File: src/rtl/hex_digit_counter.sv
// Debounced up/down hex digit source for the 7-segment decoder: key stepping,
// switch load and optional prescaled auto-increment, all on synchronized inputs.

module hex_digit_counter_debounce #(
    parameter int DB_CYCLES = 500000
) (
    input  logic clk,
    input  logic rst_n,
    input  logic key_sync,
    output logic key_stable
);
    localparam int CW = $clog2(DB_CYCLES);
    localparam logic [CW-1:0] CNT_MAX = CW'(DB_CYCLES - 1);

    logic [CW-1:0] cnt;

    // A level change is accepted only after DB_CYCLES consecutive differing
    // samples; any return to the stable level restarts qualification.
    always_ff @(posedge clk) begin
        if (!rst_n) begin
            cnt        <= '0;
            key_stable <= 1'b1;
        end else if (key_sync == key_stable) begin
            cnt <= '0;
        end else if (cnt == CNT_MAX) begin
            key_stable <= key_sync;
            cnt        <= '0;
        end else begin
            cnt <= cnt + 1'b1;
        end
    end
endmodule

module hex_digit_counter #(
    parameter int N         = 4,
    parameter int DB_CYCLES = 500000,
    parameter int AUTO_DIV  = 25000000
) (
    input  logic         clk,
    input  logic         rst_n,
    input  logic         key_up_n,
    input  logic         key_dn_n,
    input  logic         sw_load,
    input  logic [N-1:0] sw_val,
    input  logic         auto_en,
    output logic [N-1:0] digit,
    output logic         wrap
);
    localparam int NUM_KEYS = 2;  // lane 0 = up, lane 1 = down
    localparam int PW = $clog2(AUTO_DIV);
    localparam logic [PW-1:0] PRE_MAX = PW'(AUTO_DIV - 1);

    typedef struct packed {
        logic         load;
        logic [N-1:0] val;
        logic         auto_en;
    } sw_t;

    logic [NUM_KEYS-1:0] key_s1, key_s2, key_stb, key_prev, press_q;
    sw_t                 sw_s1, sw_s2;
    logic [PW-1:0]       pre;
    logic                tick;
    logic [N-1:0]        digit_nxt;
    logic                wrap_nxt;

    always_ff @(posedge clk) begin
        if (!rst_n) begin
            key_s1 <= '1;
            key_s2 <= '1;
            sw_s1  <= '0;
            sw_s2  <= '0;
        end else begin
            key_s1        <= {key_dn_n, key_up_n};
            key_s2        <= key_s1;
            sw_s1.load    <= sw_load;
            sw_s1.val     <= sw_val;
            sw_s1.auto_en <= auto_en;
            sw_s2         <= sw_s1;
        end
    end

    for (genvar i = 0; i < NUM_KEYS; i++) begin : g_key
        hex_digit_counter_debounce #(
            .DB_CYCLES(DB_CYCLES)
        ) u_db (
            .clk       (clk),
            .rst_n     (rst_n),
            .key_sync  (key_s2[i]),
            .key_stable(key_stb[i])
        );
    end

    // Falling edge of the debounced level is the press; release is ignored.
    always_ff @(posedge clk) begin
        if (!rst_n) begin
            key_prev <= '1;
            press_q  <= '0;
        end else begin
            key_prev <= key_stb;
            press_q  <= key_prev & ~key_stb;
        end
    end

    assign tick = sw_s2.auto_en && !sw_s2.load && (pre == PRE_MAX);

    always_ff @(posedge clk) begin
        if (!rst_n || !sw_s2.auto_en || sw_s2.load)
            pre <= '0;
        else if (pre == PRE_MAX)
            pre <= '0;
        else
            pre <= pre + 1'b1;
    end

    // Load beats keys beats auto tick; a tick colliding with a key is dropped.
    always_comb begin
        digit_nxt = digit;
        wrap_nxt  = 1'b0;
        if (sw_s2.load) begin
            digit_nxt = sw_s2.val;
        end else if (press_q != '0) begin
            if (press_q == 2'b01) begin
                digit_nxt = digit + 1'b1;
                wrap_nxt  = &digit;
            end else if (press_q == 2'b10) begin
                digit_nxt = digit - 1'b1;
                wrap_nxt  = ~|digit;
            end
        end else if (tick) begin
            digit_nxt = digit + 1'b1;
            wrap_nxt  = &digit;
        end
    end

    always_ff @(posedge clk) begin
        if (!rst_n) begin
            digit <= '0;
            wrap  <= 1'b0;
        end else begin
            digit <= digit_nxt;
            wrap  <= wrap_nxt;
        end
    end
endmodule

File: config.mk
export PLATFORM = ihp-sg13g2
export DESIGN_NAME = hex_digit_counter
export DESIGN_NICKNAME = d
export VERILOG_FILES = /design/src/rtl/hex_digit_counter.sv
export SDC_FILE = /design/constraint.sdc
export NUM_CORES = 1
export LEC_CHECK = 0
export ABC_AREA = 1
export BUFFER_PORTS_ARGS = -buffer_cell sg13g2_buf_4
export CAP_MARGIN = 10
export CORE_MARGIN = 20
export CORE_UTILIZATION = 45
export CTS_CLUSTER_SIZE = 6
export DETAILED_ROUTE_END_ITERATION = 8
export SLEW_MARGIN = 20
export SYNTH_ARGS = -nofsm -noshare
export SYNTH_HDL_FRONTEND = slang
export SYNTH_SLANG_ARGS = --single-unit
File: constraint.sdc
create_clock -name clk -period 3.4 [get_ports clk]
set_input_delay 0.17 -clock clk [delete_from_list [all_inputs] [get_ports clk]]
set_output_delay 0.17 -clock clk [all_outputs]
set_load 0.005 [all_outputs]
# Word level (Yosys, flattened, before mapping)
# Index checks and enable logic that the tools add are counted.
[word_totals]
register_bits = 90
in_bits = 10
out_inout_bits = 5
elab_cells = 63
[classes]
n_addsub = 5
eq_ne = 8
muxes = 9
bitwise = 5
reduce_logical = 19
[op_table]
columns = ["op", "count"]
rows = [
  ["$add A19 B1 Y19 const B", 2],
  ["$eq A19 B19 Y1 const B", 2],
  ["$add A25 B1 Y25 const B", 1],
  ["$eq A25 B25 Y1 const B", 1],
  ["$mux W4", 5],
  ["$reduce_and A2 Y1", 3],
  ["$reduce_or A3 Y1", 2],
  ["$add A4 B1 Y4 const B", 1],
  ["$logic_not A1 Y1", 4],
  ["$mux W1", 4],
  ["$ne A4 B2 Y1 const B", 1],
  ["$reduce_and A4 Y1", 1],
  ["$reduce_or A2 Y1", 2],
  ["$reduce_or A4 Y1", 1],
  ["$sub A4 B1 Y4 const B", 1],
  ["$not A1 Y1", 3],
  ["$reduce_bool A3 Y1", 1],
  ["$and A2 B2 Y2", 1],
  ["$eq A1 B1 Y1", 2],
  ["$eq A2 B1 Y1 const B", 1],
  ["$eq A2 B2 Y1 const B", 1],
  ["$logic_and A1 B1 Y1", 2],
  ["$logic_or A1 B1 Y1", 2],
  ["$not A2 Y2", 1],
  ["$reduce_bool A2 Y1", 1],
]

# Longest topological paths before layout
# Gate-level depths: netlist (run 1).
[logic_depth]
word_depth = 6
depth_mapped = 16

# Modules after synthesis
# From an unflattened synthesis (run 1), not the netlist that was laid out.
[hier_totals]
cells_unflattened = 459
hier_area_um2 = 7440.8
[modules_own_cells]
columns = ["mod", "instances", "cells_each", "area_each_um2", "seq_area_each_um2"]
rows = [
  ["hex_digit_counter", 1, 243, 3993.4, 2449.4],
  ["hex_digit_counter_debounce", 2, 108, 1723.7, 979.8],
]

# Worst setup path before layout (run 1)
# OpenSTA, ideal clock, no wires.
[synth_timing]
path_kind = "register to register"
start = "register pre[0]"
end = "register pre[24]"
setup_ns = 0.120
t_arrival_ns = 1.469
required_ns = 3.280
setup_slack_ns = 1.811
path_stages_with_launch = 12
n_path_buf = 0
period_less_slack_ns = 1.589
cell_sequence = "dfrbpq_1 nand2_2 nor3_2 nand4_1 nor3_2 nand3_1 nor3_2 nand3_1 nor3_2 nand2_2 nand2b_2 nor2b_2"
[synth_between]
elab_chain_cells = 2
elab_cells_between_ends = 3
classes_between = "1 x add/sub; 1 x eq/ne; 1 x reduce/logical"
[synth_rtl]
columns = ["item", "line_no", "source"]
rows = [
  ["start: declaration", "61", "logic [PW-1:0] pre;"],
  ["start signal: assignment", "112", "pre <= pre + 1'b1;"],
  ["parallel branches: the longest is 2 deep, another holds $add A25 B1 Y25", "n/a", ""],
]
# Several ways; the timed one is not identified.
# A chain may end at the register's enable or synchronous reset.

# Worst setup path in the final report (run 1)
# Same ends and word-level chain as after synthesis.

==> impl_metrics.csv, run 1 <==
group,metric,value,unit
setup_path,cp_cell_sequence,"nand2_2 > nor3_2 > nand4_1 > nor3_2 > nand3_1 > nor3_2 > nand3_1 > nor3_2 > nand2_2 > nand2b_2 > nor2b_2",
route,drtPass1Iterations,4,
setup_path,crit_slowest_cell,"nand4_1",
cts,tritoncts,"built",
synth,synth_top_area_frac,0.596,
timing,worst_pin_slew,357,ps
cts,cts_root_buffer,"buf_4",
global_routing,grt_pass1_vias,2992,
status,status,"finished with violations",
synth,avgSynthCellArea,16.2,um2
route,vias,2953,
die,initial_core_util,0.465,
route,detail-route-antenna-nets,0,
global_routing,overflow,0,
timing,final_max_slew_viol_count,0,
synth,yosysTopAreaCell,"dfrbpq_1",
setup_path,r2r_start,"pre[0]",
timing,setup_viol,0,
finish,antenna_cells,0,
route,viasPerCell,4.97,
die,core_region_area,15900,um2
timing,max_slew_margin,0.858,
pwr,ir_worst_vdd,3.41,mV
global_routing,grt_max_degree,17,
flow_run,maxCapViolCount,0,
setup_path,crit_type,"flip-flop to flip-flop",
die,die_w,168,um
die,ios,15,
setup_path,cpLargestDelayFamily,"simple AND/OR/NAND/NOR gates",
cts,cts_resized,0,
cts,cts_sinks,90,
cts,insertion_delay,340,ps
synth,synth_area,7400,um2
timing,post-route-period-util,0.539,
timing,clock_skew,4.29,ps
setup_path,critPathMaxStageDelay,230,ps
synth,ys_seq_area_frac,0.596,
timing,fmax,546,MHz
placed_design,numPortBuffers,14,
synth,ys_seq_elements,90,
route,drt_iter0_markers,113,
finish,areaGrowthSynthToFinish,19.3,%
setup_path,worst_ep_arrival_time,2040,ps
route,drt-total-wl,9.16,mm
pwr,power_density,238,nW/um2
route,routedWlPerCell,15.4,um
placed_design,place_area,8270,um2
die,rows,33,
finish,final_cell_mix,"dfrbpq_1 (90), tiehi (90), inv_1 (76)",
setup_path,crit_buf_inv,0,
worst_hold_path,holdCritPathClass,"primary input to flip-flop",
cts,cts.path.max_buffers,2,
synth,synthCells,457,
pwr,p_total,0.00210,W
placed_design,hpwl,6.83,mm
timing,fin_setup_tns,0,ps
route,drc_errors,0,
synth,synth.distinct_cells,25,
pwr,leakage,476,nW
timing,hold_viol_final,0,
die,n_tap_cell,0,
setup_path,cp-startpoint,"pre[0]",
worst_hold_path,hp-start,"rst_n",
global_routing,grt_pass1_wl,16.1,mm
die,die_y,168,um
timing,fin_hold_ws,87.9,ps
finish,drive_gt1_frac,0.0926,
finish,fin_area,8830,um2
finish,fill_cells,895,
die,die_area,28300,um2
cts,clk_pin_slew,30,ps
timing,period_minus_slack,1830,ps
timing,fanout_violations,1,
setup_path,cp.required,3610,ps
synth,yosysWarnings,1,
setup_path,crit_top_cell,"nor3_2",
global_routing,grt_antenna_before_repair,0,
finish,layout.nets,600,
setup_path,cp_max_fo,4,
cts,cts_inserted_buffers,17,
cts,htreeDepth,4,
synth,ys.flop_type,"dfrbpq_1",
global_routing,grt_use_total,0.0482,
timing,rsz0062_at_grt,"no",
synth,synth_area_leaders,"dfrbpq_1 (60%), nor2_1 (7.3%), nor3_1 (6.7%)",
setup_path,cp-end-kind,"flip-flop",
setup_path,cp-start-kind,"flip-flop",
status,violations,"max-fanout violations",
placed_design,place.gp.congestion,0.473,
## worst reg2reg max path, stage by stage (launching register included)
cell	delay [ps]
dfrbpq_1	200
nand2_2	80
nor3_2	120
nand4_1	230
nor3_2	160
nand3_1	190
nor3_2	160
nand3_1	210
nor3_2	160
nand2_2	80
nand2b_2	40
nor2b_2	90
## registers in the layout (all words and copies together) (netlist names)
register,count
press_q,2
key_s1,2
g_key.u_db.key_stable,2
wrap,1
sw_s2,6
sw_s1,6
g_key.u_db.cnt,38
digit,4
key_prev,2
key_s2,2
pre,25
## kinds of logic after synthesis
kind of cell | synth area share
xor gates and xnor gates | 0.00196
and+or+nand+nor | 0.301
buffers and inverters | 0.0583
other | 0.000981
DFF | 0.596
AOI/OAI and AO/OA | 0.0419
## cell usage after synthesis, types with 6 or more instances
cell,n
dfrbpq_1,90
nand4_1,8
nand2_1,52
inv_1,70
nor3_2,9
buf_1,7
o21ai_1,17
nor2b_2,7
nand3_1,12
nand2b_1,9
nor3_1,55
nor2_1,74
and2_1,6
nor2b_1,7
a21oi_1,16
## cell type report
cell class | count | area, um2 | share of cell area
clock buffer | 17 | 392 | 0.0444
clock inverter | 6 | 32.7 | 0.00370
inverter | 70 | 381 | 0.0432
multi-input combinational | 289 | 2550 | 0.289
sequential | 90 | 4410 | 0.499
tie | 90 | 653 | 0.0740
timing repair buffer | 32 | 406 | 0.0460
## routing by layer
metal	vias to the layer above	GRT usage	wire, um
Metal2	1204	0.128	5420
Metal4	0	0	69
Metal3	26	0.0716	3670
Metal5	-	0	0
Metal1	1723	-	-
## path summary, 6_finish.rpt
check,endpoint,slack (ps),cells after the start
worst max-delay path,pre[24],1570,11
worst min-delay path,wrap,90,4
worst max register to register,pre[24],1570,11
worst min register to register,sw_s2[5],250,2
## repair_timing
action / in CTS / in global routing
setup buffers: 0 / 0
hold buffers: 8 / 0
hold endpoints to repair: 8 / 0
## power by group
group	total [W]	switching, W	internal [W]
Combinational	0.0000461	0.0000269	0.0000192
Clock	0.000620	0.000259	0.000360
Sequential	0.00144	0.00000432	0.00143
Total	0.00210	0.000291	0.00181
## stage by stage
step | util | instances | worst slack [ps]
3_3_place_gp | 0.519 | 563 | 1630
4_1_cts | 0.554 | 594 | 1580
5_1_grt | 0.554 | 594 | 1350
6_report | 0.554 | 594 | 1570
2_1_floorplan | - | 546 | 1810
3_5_place_dp | 0.519 | 563 | 1590
Note: power is estimated with default switching activity, not from simulation.
==> inputs of run 2 (changes only) <==
--- a/config.mk
+++ b/config.mk
@@ -12,6 +12,7 @@
 export CORE_UTILIZATION = 45
 export CTS_CLUSTER_SIZE = 6
 export DETAILED_ROUTE_END_ITERATION = 8
+export PLACE_DENSITY = 0.66
 export SLEW_MARGIN = 20
 export SYNTH_ARGS = -nofsm -noshare
 export SYNTH_HDL_FRONTEND = slang
==> constraint.sdc (replaced) <==
create_clock -name clk -period 1.6 [get_ports clk]
set_input_delay 0.08 -clock clk [delete_from_list [all_inputs] [get_ports clk]]
set_output_delay 0.08 -clock clk [all_outputs]
set_load 0.005 [all_outputs]
==> run 2 against run 1 <==
Net effect: worst hold slack better by 170 ps; largest power group unchanged; largest cell class unchanged; count of clock-buffer cells in the layout stayed put; register-to-register slack worse by 1500 ps; cell count is 6.1% higher; the run still ends with max-fanout violations unresolved.
==> impl_metrics.csv, run 2 (synthesized netlist as in run 1, its figures left out) <==
group,metric,value,unit
finish,layout.nets,636,
route,detail-route-antenna-nets,0,
timing,period_minus_slack,1520,ps
timing,setup_viol,0,
timing,final_max_slew_viol_count,0,
route,route.metal3.wl,3.91,mm
route,drt-metal2-wl,5.57,mm
cts,cts.path.max_buffers,2,
flow_run,maxCapViolCount,0,
global_routing,grt_max_degree,17,
die,die_w,168,um
timing,fin_hold_ws,255,ps
finish,reg.largest.list,"g_key.u_db.cnt x38, pre x25",
global_routing,grt_use_total,0.0485,
finish,largest_register_ffs,38,
route,dr_wl_metal4,359,um
route,routedWlPerCell,15.6,um
worst_hold_path,holdCritPathClass,"flip-flop to flip-flop",
timing,worst_pin_slew,211,ps
cts,tritoncts,"built",
die,initial_core_util,0.465,
finish,fill_cells,861,
setup_path,crit_type,"flip-flop to flip-flop",
finish,final_cell_mix,"tiehi (90), dfrbpq_1 (85), inv_1 (75)",
route,drt_iter0_markers,115,
setup_path,cp.required,1820,ps
global_routing,grt_pass1_wl,16.2,mm
finish,antenna_cells,0,
timing,fmax,658,MHz
die,ios,15,
route,vias,3143,
pwr,p_total,0.00447,W
finish,layout_commonest_cell,"tiehi",
setup_path,cp-end-kind,"flip-flop",
finish,drive_gt1_frac,0.129,
timing,finalWorstSetupSlack,79.7,ps
timing,clock_skew,4.83,ps
pwr,ir_worst_vdd,10.2,mV
placed_design,place_area,8410,um2
die,core_region_area,15900,um2
placed_design,hpwl,7.25,mm
route,viasPerCell,4.99,
global_routing,grt_pass1_vias,3024,
cts,cts_sinks,90,
global_routing,grt_antenna_before_repair,0,
timing,fanout_violations,1,
timing,post-route-period-util,0.950,
pwr,power_density,487,nW/um2
route,drt-total-wl,9.84,mm
placed_design,dp_slack,-6.57,ps
die,n_tap_cell,0,
setup_path,worst_ep_arrival_time,1740,ps
route,drtPass1Iterations,4,
setup_path,reg2reg_depth,16,
cts,insertion_delay,330,ps
status,violations,"max-fanout violations",
timing,max_slew_margin,0.916,
route,drc_errors,0,
global_routing,overflow,0,
worst_hold_path,holdPathStages,2,
cts,cts_root_buffer,"buf_4",
setup_path,cp-start-kind,"flip-flop",
cts,htreeDepth,4,
timing,rsz0062_at_grt,"yes",
pwr,leakage,461,nW
die,die_y,168,um
finish,regMostFlops,"g_key.u_db.cnt",
cts,clk_pin_slew,40,ps
cts,cts_inserted_buffers,17,
die,die_area,28300,um2
setup_path,cp_max_fo,3,
finish,areaGrowthSynthToFinish,24.0,%
status,status,"finished with violations",
finish,fin_area,9180,um2
placed_design,numPortBuffers,14,
timing,hold_viol_final,0,
die,rows,33,
placed_design,place.gp.congestion,0.476,
==> run 2: changes by cell type in the layout (fill, tap and decap cells not counted), moves of 2 or more <==
cell / before / now
buf_1: 10 / 39
nand2_1: 52 / 42
nor2b_2: 7 / 9
dfrbpq_2: 0 / 5
dfrbpq_1: 90 / 85
buf_2: 0 / 5
nand2_2: 4 / 14
nor2b_1: 7 / 5
==> run 2: final cells by class <==
cell class	count	area [um2]	share of cell area
clock buffer	17	392	0.0427
clock inverter	6	32.7	0.00356
inverter	70	383	0.0417
multi-input combinational	289	2610	0.284
sequential	90	4420	0.481
tie	90	653	0.0711
timing repair buffer	68	693	0.0755
==> run 2: layer usage <==
metal | vias up | share of wire | global-route usage
Metal1 | 1793 | - | -
Metal4 | 0 | 0.037 | 0
Metal2 | 1284 | 0.57 | 0.131
Metal3 | 66 | 0.40 | 0.0702
Metal5 | - | 0 | 0
==> run 2: per-stage QoR <==
step | std cells | setup TNS, ps | utilization
6_report | 630 | 0 | 0.576
5_1_grt | 630 | -205 | 0.576
4_1_cts | 614 | 0 | 0.565
3_5_place_dp | 581 | -6.57 | 0.528
3_3_place_gp | 581 | 0 | 0.528
2_1_floorplan | 546 | 0 | -
==> run 2: worst paths after layout <==
path,startpoint,end,slack [ps]
worst max-delay path,g_key[0].u_db.cnt[1],g_key[0].u_db.cnt[18],80
worst min-delay path,sw_s1[2],sw_s2[2],260
worst max register to register,g_key[0].u_db.cnt[1],g_key[0].u_db.cnt[18],80
worst min register to register,sw_s1[2],sw_s2[2],260
==> run 2: worst max-delay path, stage by stage (launching register included) <==
cell      delay (ps)
dfrbpq_1         200
nand2_2           70
nor2b_2           80
nand2_2           70
nor2_2            90
nand2_2           60
nor2b_2           60
nand2_2           60
nor3_2           110
nand2_2           70
nor2b_2           70
nand2_2           60
nor3_2           110
buf_2            120
nand4_1          100
nand2_1           60
nor2_1            40
==> run 2: where the power goes <==
| group | switching, W | internal, W |
|---|---|---|
| Combinational | 0.0000586 | 0.0000430 |
| Sequential | 0.00000967 | 0.00305 |
| Clock | 0.000548 | 0.000765 |
==> run 2: timing repair <==
item / 4_1_cts / 5_1_grt
endpoints found under the hold margin: 11 / 0
setup buffers: 1 / 16
endpoints found under the setup margin: 2 / 17
pin swaps: 1 / 11
hold buffers: 9 / 0
resized for setup: 3 / 19
